`config.mk`:
```
export PLATFORM = ihp-sg13g2
export DESIGN_NAME = jcontrol
export DESIGN_NICKNAME = d
export VERILOG_FILES = /design/src/rtl/jcontrol.sv
export SDC_FILE = /design/constraint.sdc
export NUM_CORES = 1
export LEC_CHECK = 0
export BUFFER_PORTS_ARGS = -buffer_cell sg13g2_buf_2
export CAP_MARGIN = 20
export CORE_AREA = 20 20 83 86
export CTS_BUF_LIST = sg13g2_buf_2 sg13g2_buf_4 sg13g2_buf_8
export DETAILED_ROUTE_END_ITERATION = 10
export DIE_AREA = 0 0 103 106
export GPL_ROUTABILITY_DRIVEN = 0
export MAX_ROUTING_LAYER = Metal4
export PLACE_DENSITY_LB_ADDON = 0.1
export SYNTH_ARGS = -nofsm -noshare
export SYNTH_HDL_FRONTEND = slang
export SYNTH_SLANG_ARGS = --single-unit
```
`constraint.sdc`:
```
create_clock -name clk -period 1.3 [get_ports clk]
set_input_delay 0.26 -clock clk [delete_from_list [all_inputs] [get_ports clk]]
set_output_delay 0.26 -clock clk [all_outputs]
set_load 0.02 [all_outputs]
```
`src/rtl/jcontrol.sv`:
```
// Control sequencer for a simple 8-bit CPU: steps 1..7, four clock phases per step,
// and per-step bus-enable and set strobes decoded from the instruction register.
module jcontrol (
  input  logic       clk,
  input  logic       rst,
  input  logic       run,
  input  logic [0:7] ir,
  output logic [0:6] step,
  output logic       clke,
  output logic       clks,
  output logic       bus1,
  output logic       e_iar,
  output logic       e_ram,
  output logic       e_acc,
  output logic [0:3] e_reg,
  output logic       s_iar,
  output logic       s_mar,
  output logic       s_acc,
  output logic       s_ram,
  output logic       s_tmp,
  output logic       s_ir,
  output logic [0:3] s_reg,
  output logic [0:2] alu_op
);

  typedef enum logic [2:0] {
    IDLE, STEP1, STEP2, STEP3, STEP4, STEP5, STEP6, STEP7
  } stateT;

  stateT      state, stateNext;
  logic [1:0] phase, phaseNext;

  logic       isAlu, isLd, isSt, isData, isCmp;
  logic [1:0] ra, rb;
  logic       active;

  logic       wBus1, wIar, wRam, wAcc, wRegOn;
  logic [1:0] wRegIdx;
  logic       wsIar, wsMar, wsAcc, wsRam, wsTmp, wsIr, wsRegOn;
  logic [1:0] wsRegIdx;

  assign isAlu  = ir[0];
  assign isLd   = (ir[0:3] == 4'b0000);
  assign isSt   = (ir[0:3] == 4'b0001);
  assign isData = (ir[0:3] == 4'b0010);
  assign isCmp  = (ir[1:3] == 3'b111);
  assign ra     = ir[4:5];
  assign rb     = ir[6:7];

  always_ff @(posedge clk) begin
    if (rst) begin
      state <= IDLE;
      phase <= 2'd0;
    end else begin
      state <= stateNext;
      phase <= phaseNext;
    end
  end

  // Steps 1..6 run four phases each; step 7 is a single cycle that samples run.
  always_comb begin
    stateNext = state;
    phaseNext = 2'd0;
    case (state)
      IDLE:    if (run) stateNext = STEP1;
      STEP7:   stateNext = run ? STEP1 : IDLE;
      default: begin
        phaseNext = phase + 2'd1;
        if (phase == 2'd3) stateNext = stateT'(state + 3'd1);
      end
    endcase
  end

  assign active = (state != IDLE) && (state != STEP7);
  assign clke   = active && (phase != 2'd3);
  assign clks   = active && (phase == 2'd1);

  always_comb begin
    step     = 7'b0000000;
    alu_op   = 3'b000;
    wBus1    = 1'b0;
    wIar     = 1'b0;
    wRam     = 1'b0;
    wAcc     = 1'b0;
    wRegOn   = 1'b0;
    wRegIdx  = 2'd0;
    wsIar    = 1'b0;
    wsMar    = 1'b0;
    wsAcc    = 1'b0;
    wsRam    = 1'b0;
    wsTmp    = 1'b0;
    wsIr     = 1'b0;
    wsRegOn  = 1'b0;
    wsRegIdx = 2'd0;
    case (state)
      STEP1: begin
        step  = 7'b1000000;
        wBus1 = 1'b1;
        wIar  = 1'b1;
        wsMar = 1'b1;
        wsAcc = 1'b1;
      end
      STEP2: begin
        step = 7'b0100000;
        wRam = 1'b1;
        wsIr = 1'b1;
      end
      STEP3: begin
        step  = 7'b0010000;
        wAcc  = 1'b1;
        wsIar = 1'b1;
      end
      STEP4: begin
        step = 7'b0001000;
        if (isAlu) begin
          wRegOn  = 1'b1;
          wRegIdx = rb;
          wsTmp   = 1'b1;
        end else if (isLd || isSt) begin
          wRegOn  = 1'b1;
          wRegIdx = ra;
          wsMar   = 1'b1;
        end else if (isData) begin
          wBus1 = 1'b1;
          wIar  = 1'b1;
          wsMar = 1'b1;
          wsAcc = 1'b1;
        end
      end
      STEP5: begin
        step = 7'b0000100;
        if (isAlu) begin
          alu_op  = ir[1:3];
          wRegOn  = 1'b1;
          wRegIdx = ra;
          wsAcc   = 1'b1;
        end else if (isLd || isData) begin
          wRam     = 1'b1;
          wsRegOn  = 1'b1;
          wsRegIdx = rb;
        end else if (isSt) begin
          wRegOn  = 1'b1;
          wRegIdx = rb;
          wsRam   = 1'b1;
        end
      end
      STEP6: begin
        step = 7'b0000010;
        if (isAlu && !isCmp) begin
          wAcc     = 1'b1;
          wsRegOn  = 1'b1;
          wsRegIdx = rb;
        end else if (isData) begin
          wAcc  = 1'b1;
          wsIar = 1'b1;
        end
      end
      STEP7:   step = 7'b0000001;
      default: step = 7'b0000000;
    endcase
  end

  // Enables follow clke, sets follow clks; the register selects stay one-hot.
  assign bus1  = wBus1 && clke;
  assign e_iar = wIar && clke;
  assign e_ram = wRam && clke;
  assign e_acc = wAcc && clke;
  assign e_reg = (wRegOn && clke) ? (4'b1000 >> wRegIdx) : 4'b0000;
  assign s_iar = wsIar && clks;
  assign s_mar = wsMar && clks;
  assign s_acc = wsAcc && clks;
  assign s_ram = wsRam && clks;
  assign s_tmp = wsTmp && clks;
  assign s_ir  = wsIr && clks;
  assign s_reg = (wsRegOn && clks) ? (4'b1000 >> wsRegIdx) : 4'b0000;

endmodule

```
==> flow_metrics.py, run 1 <==
metrics = {
    "timing": {
        "maxSlewHeadroom": 0.932,
        "report.final.slew_viol_count": 0,
        "tightest_slew_ps": 171,
        "skew_ps": 4.49,
        "drv_fanout": 0,
        "setup_viol": 11,
        "layout_setup_ws_ps": -72.9,
        "fin_crit_sh": 1.06,
        "rsz0062_at_grt": "yes",
        "max_freq_ghz": 0.728,
        "min_period_ps": 1370,
        "finalHoldWorstSlack_ps": 255,
        "finalHoldViolations": 0,
    },
    "global_routing": {
        "grt_remaining_overflow": 0,
        "grt_pass1_wl_mm": 5.98,
        "grt_max_degree": 9,
        "grt_pass1_vias": 990,
        "antenna_found_initial": 0,
        "grt.total_usage": 0.0690,
    },
    "cells_and_area": {
        "regArea_um2": 250,
        "drive_above_1_share": 0.421,
        "multi_input_area_um2": 996,
        "fillers": 247,
        "num-nets-final": 202,
        "insertedDiodeCount": 0,
        "synthToLayoutAreaGrowth_pct": 57.9,
    },
    "yosys": {
        "syn_area_um2": 1300,
        "synth_top_area_cell": "dfrbpq_1",
        "syn_area_per_cell_um2": 11.3,
        "synth_area_leaders": "dfrbpq_1, a21oi_1, nor2_1, nor3_1, nand2_1",
        "synth_cell_types": 31,
        "ys_seq_elements": 5,
        "synth_ff_type": "dfrbpq_1",
        "yosysSeqAreaShare": 0.188,
        "synth_top_area_share": 0.188,
        "synthCells": 115,
        "yosysWarnings": 1,
    },
    "run_status": {
        "violations": "setup timing",
        "status": "complete, but fails checks",
    },
    "worst_setup_path": {
        "slowest_delay_ps": 230,
        "cp.required_ps": 1040,
        "arrival_ps": 1110,
        "slowest_stage": "dfrbpq_2",
        "path_max_fanout": 8,
        "path_cells": "or4_1 -> a21oi_2 -> a221oi_1 -> nand2b_1 -> nor2_1 -> buf_2",
        "path_class": "register to output port",
        "cp-start-kind": "register",
        "setup.worst_path.end_class": "output port",
    },
    "placed_design": {
        "dpl.hpwl_mm": 3.06,
        "io_buffers": 40,
        "place_ws_ps": -23.4,
    },
    "floorplanning": {
        "die_area_um2": 10900,
        "fp.dieH_um": 106,
        "initial_utilization": 0.345,
        "die_w_um": 103,
        "ios": 41,
        "n_tap_cell": 0,
        "num_rows": 16,
        "core_um2": 3770,
    },
    "clock_network": {
        "cts_root_buffer": "buf_2",
        "clock-sinks": 5,
        "h-tree-depth": 1,
        "cts_tree": "done",
        "clk_latency_ps": 150,
        "cts-buffers-inserted": 3,
        "hold_buffers": 0,
        "clk_pin_slew_ps": 40,
        "cts_buffer_depth": 2,
    },
    "drt": {
        "wl_per_cell_um": 20.9,
        "drc_errors": 0,
        "wirelength_mm": 3.96,
        "drtAntennaViolNets": 0,
        "firstDrtPassIters": 4,
        "dr.first_iter.drc_count": 73,
        "drt-vias-per-instance": 5.26,
        "vias": 1000,
    },
    "run": {
        "maxCapViolCount": 0,
    },
    "hold_path": {
        "hold_path_class": "input pin to register",
    },
    "power_and_ir_drop": {
        "power_density_nw_per_um2": 334,
        "vdd_drop_max_mv": 4.42,
        "leakage_uw": 0.117,
    },
}
==> per-layer routing <==
metal	routed length, um	global-route usage	vias up
Metal1	-	-	533
Metal2	2330	0.138	440
Metal3	1490	0.0675	27
Metal4	147	0.00230	0
Metal5	0	-	-
==> where the power goes <==
group	internal, uW	switching (uW)
clock network	47.5	39.7
logic	160	176
registers	241	22.5
==> through the flow <==
| stage | TNS, ps | util | instance area [um^2] | cells | power [uW] |
|---|---|---|---|---|---|
| floorplan | 0 | - | 1340 | 119 | 452 |
| global placement | -70.7 | 0.456 | 1720 | 171 | 527 |
| detailed placement | -41.4 | 0.456 | 1720 | 171 | 530 |
| CTS | -300 | 0.507 | 1910 | 185 | 655 |
| global route | -1560 | 0.544 | 2050 | 190 | 730 |
| finish | -422 | 0.544 | 2050 | 190 | 687 |
==> logic make-up after synthesis <==
logic type,synth area share
flip-flops,0.188
AND/OR/NAND/NOR,0.483
other,0.00558
AO/OA/AOI/OAI,0.176
buffers and inverters,0.126
XOR/XNOR,0.0223
==> sequential cells by signal, indices dropped and copies added (netlist names) <==
signal / cells
state: 3
phase: 2
==> final cells by class <==
| class | count | area share |
|---|---|---|
| Multi-Input combinational cell | 94 | 0.485 |
| Timing Repair Buffer | 73 | 0.334 |
| Sequential cell | 5 | 0.122 |
| Inverter | 9 | 0.0256 |
| Tie cell | 5 | 0.0177 |
| Clock buffer | 3 | 0.0133 |
| Clock inverter | 1 | 0.00265 |
==> worst max-delay path, delay by kind of cell (launching register included) <==
family,cells,cell delay [ps]
buffers and inverters,1,110
and+or+nand+nor,3,440
DFF,1,230
AOI/OAI and AO/OA,2,190
==> cells in the mapped netlist, types with 3 or more instances <==
library cell  count
nand2_2           3
dfrbpq_1          5
or2_1             3
nand2_1           9
nand2b_1          4
inv_1             8
a221oi_1          3
nand3_1           4
o21ai_1           5
nor2b_1           4
nor2_1           17
a21oi_1          14
nor3_1           11
and3_1            3
and2_1            3
==> worst paths after layout <==
kind	slack (ps)	startpoint	endpoint	cells past startpoint
setup reg to reg	360	state[1]	state[1]	7
hold reg to reg	350	phase[0]	phase[0]	1
hold / removal	250	rst	state[0]	2
setup / recovery	-70	state[0]	e_reg[3]	6
==> placed cells by master (no fill, tap or decap), types with 5 or more instances in the layout <==
cell type / synthesis / final
nand2_1: 9 / 7
buf_8: 1 / 5
o21ai_1: 5 / 5
a21oi_1: 14 / 11
tiehi: 1 / 5
nor3_2: 1 / 9
buf_2: 0 / 44
nand2_2: 3 / 5
nor2_1: 17 / 14
buf_1: 2 / 27
inv_1: 8 / 8
==> what timing repair did <==
| item | in CTS | in global routing |
|---|---|---|
| setup buffers | 10 | 5 |
| setup endpoints to repair | 19 | 19 |
| gates resized for setup | 15 | 16 |
| pin swaps | 11 | 15 |
Power figures use the tool's default switching activity.
==> run 2: changes to the inputs <==
BUFFER_PORTS_ARGS = default   (was -buffer_cell sg13g2_buf_2)
DONT_BUFFER_PORTS = 1   (was default)
==> run 2 against run 1 <==
The flow still finishes with violations (setup timing). Register-to-register slack lost 60 ps. Wire length shrank 5.9%. Die area is the same. Sequential share of layout area grew 1.4 points. Count of clock-buffer cells in the layout is the same. Total power shrank 2.9%. Final area shrank 10%. Global-route usage shrank 0.23 points. Utilization shrank 5.5 points.
==> flow_metrics.py, run 2 (synthesis results as in run 1) <==
metrics = {
    "clock_network": {
        "clock-sinks": 5,
        "cts_tree": "done",
        "cts_buffer_depth": 2,
        "cts-buffers-inserted": 3,
        "clk_pin_slew_ps": 40,
        "h-tree-depth": 1,
        "cts_root_buffer": "buf_2",
        "clk_latency_ps": 140,
        "hold_buffers": 0,
    },
    "global_routing": {
        "grt_pass1_vias": 899,
        "grt_pass1_wl_mm": 5.80,
        "antenna_found_initial": 0,
        "grt_remaining_overflow": 0,
        "grt_max_degree": 11,
        "grt.total_usage": 0.0667,
    },
    "floorplanning": {
        "core_um2": 3770,
        "fp.dieH_um": 106,
        "n_tap_cell": 0,
        "ios": 41,
        "die_w_um": 103,
        "die_area_um2": 10900,
        "initial_utilization": 0.345,
        "num_rows": 16,
    },
    "drt": {
        "vias": 870,
        "wl_metal4_um": 47,
        "dr.first_iter.drc_count": 62,
        "drt-vias-per-instance": 5.37,
        "drc_errors": 0,
        "wl_metal3_mm": 1.51,
        "firstDrtPassIters": 4,
        "drtAntennaViolNets": 0,
        "wirelength_mm": 3.73,
        "drt-metal2-wl_mm": 2.18,
        "wl_per_cell_um": 23.0,
    },
    "cells_and_area": {
        "mostFrequentLayoutCells": "buf_1, buf_2, a21oi_1, nor2_1",
        "largestRegisters": "state: 3 flops, phase: 2 flops",
        "layout_commonest_cell": "buf_1",
        "num-nets-final": 174,
        "stdcell_area_um2": 1850,
        "regMostFlops": "state",
        "insertedDiodeCount": 0,
        "drive_above_1_share": 0.383,
        "final_core_util": 0.489,
        "fillers": 261,
        "largest_reg_flops": 3,
        "synthToLayoutAreaGrowth_pct": 41.8,
    },
    "power_and_ir_drop": {
        "power_density_nw_per_um2": 361,
        "clkPwrFrac": 0.132,
        "swShare": 0.340,
        "p_total_uw": 667,
        "combPwrFrac": 0.472,
        "seq_power_share": 0.396,
        "p_switching_uw": 227,
        "p_int_uw": 440,
        "vdd_drop_max_mv": 4.78,
        "leakage_uw": 0.126,
    },
    "worst_setup_path": {
        "cp-start-kind": "register",
        "arrival_ps": 1110,
        "cp.required_ps": 1040,
        "path_cells": "buf_1 -> nand3_1 -> nand2_2 -> or2_1 -> buf_1 -> buf_2 -> nor3_2 -> buf_2",
        "path_class": "register to output port",
        "path_max_fanout": 7,
        "setup.worst_path.end_class": "output port",
        "slowest_delay_ps": 230,
        "slowest_stage": "dfrbpq_2",
    },
    "timing": {
        "report.final.slew_viol_count": 0,
        "layout_setup_ws_ps": -74.7,
        "setup_viol": 10,
        "skew_ps": 5.59,
        "maxSlewHeadroom": 0.913,
        "drv_fanout": 0,
        "max_freq_ghz": 0.727,
        "min_period_ps": 1370,
        "tightest_slew_ps": 219,
        "rsz0062_at_grt": "yes",
        "fin_crit_sh": 1.06,
        "finalHoldViolations": 0,
    },
    "run_status": {
        "violations": "setup timing",
        "status": "complete, but fails checks",
    },
    "placed_design": {
        "placed_area_um2": 1500,
        "dpl.hpwl_mm": 2.96,
        "io_buffers": 0,
    },
    "hold_path": {
        "hold_path_class": "input pin to register",
    },
    "run": {
        "maxCapViolCount": 0,
    },
}
run 2: cell types whose count changed in the layout (fill, tap and decap cells not counted), moves of 2 or more:
cell and change:
buf_8 +2, nor2_2 +4, buf_2 -24, and3_2 +2
buf_1 -6, and3_1 -2, nor2_1 -4
run 2: path summary, 6_finish.rpt:
kind	startpoint	end	slack [ps]	cells past startpoint
hold reg to reg	phase[0]	phase[0]	350	1
setup reg to reg	state[0]	state[1]	300	7
setup / recovery	state[0]	s_ram	-70	8
hold / removal	rst	state[2]	160	1
run 2: per-layer routing:
layer,share of wire,track usage
Metal4,0.013,0
Metal2,0.58,0.128
Metal5,0,-
Metal3,0.40,0.0704
run 2: area by class of cell:
cell class / count / area (um^2) / share of cell area
Sequential cell: 5 / 250 / 0.136
Tie cell: 5 / 36.3 / 0.0197
Timing Repair Buffer: 45 / 472 / 0.256
Multi-Input combinational cell: 94 / 998 / 0.541
Inverter: 9 / 56.2 / 0.0305
Clock inverter: 1 / 5.44 / 0.00295
Clock buffer: 3 / 27.2 / 0.0147
run 2: stage by stage:
stage | hold slack (ps) | setup slack (ps) | instances | TNS, ps
global route | 157 | -149 | 162 | -1340
finish | 165 | -74.7 | 162 | -392
floorplan | 299 | 54.0 | 119 | 0
CTS | 161 | -33.1 | 157 | -101
global placement | 321 | 64.6 | 145 | 0
detailed placement | 320 | 52.3 | 145 | 0
run 2: power by group through the flow:
stage	logic, uW	registers, uW	clock network [uW]
after floorplan	198	255	0
after global placement	236	261	0
after detailed placement	237	261	0
after CTS	264	263	90.7
after global routing	344	267	97.6
final	315	264	88.0
run 2: what timing repair did:
action / 4_1_cts / 5_1_grt
gates resized for setup: 14 / 27
pin swaps: 15 / 10
setup endpoints to repair: 14 / 19
setup buffers: 8 / 7
run 2: worst max-delay path, delay by kind of cell (launching register included):
kind	cells	cell delay, ps
flops	1	230
simple gates	4	370
buf+inv	4	380
==> run 3: changes to the inputs <==
clock period = 1.6 ns   (was 1.3 ns; I/O delays follow)
==> run 3 against run 2 <==
The flow now finishes without violations. Clock skew down 5.3 ps. Sequential cell count stayed put. Global-route usage decreased by 0.66 points. Sequential share of layout area increased by 3.6 points. Sequential power shrank 19%. Clock power decreased by 21%. Utilization decreased by 11 points. Worst hold slack improved by 67 ps. Critical endpoint is now e_reg[1]. Largest power group is now registers. Highest routed layer unchanged.
==> flow_metrics.py, run 3 (synthesis results as in run 1) <==
metrics = {
    "floorplanning": {
        "die_area_um2": 10900,
        "num_rows": 16,
        "ios": 41,
        "initial_utilization": 0.345,
        "die_w_um": 103,
        "n_tap_cell": 0,
        "core_um2": 3770,
        "fp.dieH_um": 106,
    },
    "placed_design": {
        "dp_cells": 135,
        "dpl.hpwl_mm": 2.89,
        "placed_area_um2": 1400,
        "io_buffers": 0,
    },
    "timing": {
        "finalHoldViolations": 0,
        "finalHoldWorstSlack_ps": 232,
        "fin_crit_sh": 0.927,
        "report.final.slew_viol_count": 0,
        "rsz0062_at_grt": "no",
        "skew_ps": 0.259,
        "tightest_slew_ps": 225,
        "setup_viol": 0,
        "maxSlewHeadroom": 0.910,
        "max_freq_ghz": 0.674,
        "setup-tns-final_ps": 0,
        "drv_fanout": 0,
        "min_period_ps": 1480,
    },
    "clock_network": {
        "cts_buffer_depth": 2,
        "clock-sinks": 5,
        "hold_buffers": 0,
        "cts-buffers-inserted": 3,
        "h-tree-depth": 1,
        "cts_tree": "done",
        "clk_pin_slew_ps": 40,
        "cts_setup_buffers": 0,
        "postCtsResizedCells": 0,
        "clk_latency_ps": 140,
        "cts_root_buffer": "buf_2",
    },
    "worst_setup_path": {
        "slowest_delay_ps": 240,
        "rr_endpoint": "state[1]",
        "path_cells": "or4_1 -> a21oi_1 -> a221oi_1 -> nand2b_1 -> nor2_1",
        "critical_path.top_delay_family": "simple AND/OR/NAND/NOR gates",
        "setup.worst_path.end_class": "output port",
        "crit_cells": 5,
        "slowest_stage": "dfrbpq_1",
        "rr_worst_depth": 5,
        "cp.required_ps": 1280,
        "rr_startpoint": "state[0]",
        "path_max_fanout": 8,
        "critPathLaunch": "state[0]",
        "crit_end": "e_reg[1]",
        "arrival_ps": 1160,
        "path_class": "register to output port",
        "path_buf_inv": 0,
        "r2r_slack_ps": 650,
        "cp-start-kind": "register",
    },
    "cells_and_area": {
        "mostFrequentLayoutCells": "nor2_1, buf_1, a21oi_1, nor3_1",
        "layout_commonest_cell": "nor2_1",
        "largestRegisters": "state: 3 flops, phase: 2 flops",
        "fillers": 278,
        "drive_above_1_share": 0.144,
        "insertedDiodeCount": 0,
        "synthToLayoutAreaGrowth_pct": 10.7,
        "stdcell_area_um2": 1440,
        "largest_reg_flops": 3,
        "fin_cells": 139,
        "num-nets-final": 151,
        "regMostFlops": "state",
    },
    "drt": {
        "vias": 802,
        "dr.first_iter.drc_count": 47,
        "drc_errors": 0,
        "drt-vias-per-instance": 5.77,
        "wirelength_mm": 3.39,
        "wl_per_cell_um": 24.4,
        "drtAntennaViolNets": 0,
        "wl_metal3_mm": 1.39,
        "firstDrtPassIters": 4,
        "wl_metal4_um": 34,
        "drt-metal2-wl_mm": 1.97,
    },
    "global_routing": {
        "grt_pass1_vias": 787,
        "grt_remaining_overflow": 0,
        "antenna_found_initial": 0,
        "grt.total_usage": 0.0601,
        "grt_pass1_wl_mm": 5.13,
        "grt_max_degree": 11,
    },
    "power_and_ir_drop": {
        "vdd_drop_max_mv": 3.44,
        "p_int_uw": 307,
        "clkPwrFrac": 0.149,
        "combPwrFrac": 0.392,
        "leakage_uw": 0.144,
        "power_density_nw_per_um2": 323,
        "p_switching_uw": 158,
        "seq_power_share": 0.460,
        "swShare": 0.340,
    },
    "run_status": {
        "status": "finished clean",
    },
    "run": {
        "maxCapViolCount": 0,
    },
    "hold_path": {
        "hold_path_class": "input pin to register",
    },
}
[run 3: worst min path at each step]
| stage | start | endpoint | cells past startpoint |
|---|---|---|---|
| floorplan | phase[0] | phase[0] | 1 |
| global placement | phase[0] | phase[0] | 1 |
| detailed placement | phase[0] | phase[0] | 1 |
| CTS | rst | state[0] | 1 |
| global route | rst | phase[0] | 1 |
| finish | rst | state[0] | 1 |
[run 3: power groups by stage]
stage / sequential [uW] / clock, uW / combinational (uW)
after detailed placement: 214 / 0 / 183
after global routing: 217 / 77.9 / 205
after floorplan: 207 / 0 / 159
after CTS: 212 / 71.7 / 184
final: 214 / 69.4 / 182
after global placement: 213 / 0 / 183
[run 3: per-layer routing]
layer	global-route usage	up-vias	share of wire
Metal4	0	0	0.010
Metal1	-	433	-
Metal5	-	-	0
Metal3	0.0639	12	0.41
Metal2	0.115	357	0.58
[run 3: per-stage QoR]
step | power, uW | util | worst slack, ps
2_1_floorplan | 366 | - | 190
3_5_place_dp | 397 | 0.372 | 204
3_3_place_gp | 397 | 0.372 | 210
4_1_cts | 468 | 0.381 | 78.1
5_1_grt | 500 | 0.382 | 0.566
6_report | 466 | 0.382 | 117
[run 3: area by class of cell]
type,instances,area (um^2),area share
sequential,5,247,0.171
multi-input combinational,94,887,0.616
timing repair buffer,22,187,0.130
inverter,9,50.8,0.0353
clock inverter,1,5.44,0.00378
clock buffer,3,27.2,0.0189
tie,5,36.3,0.0252
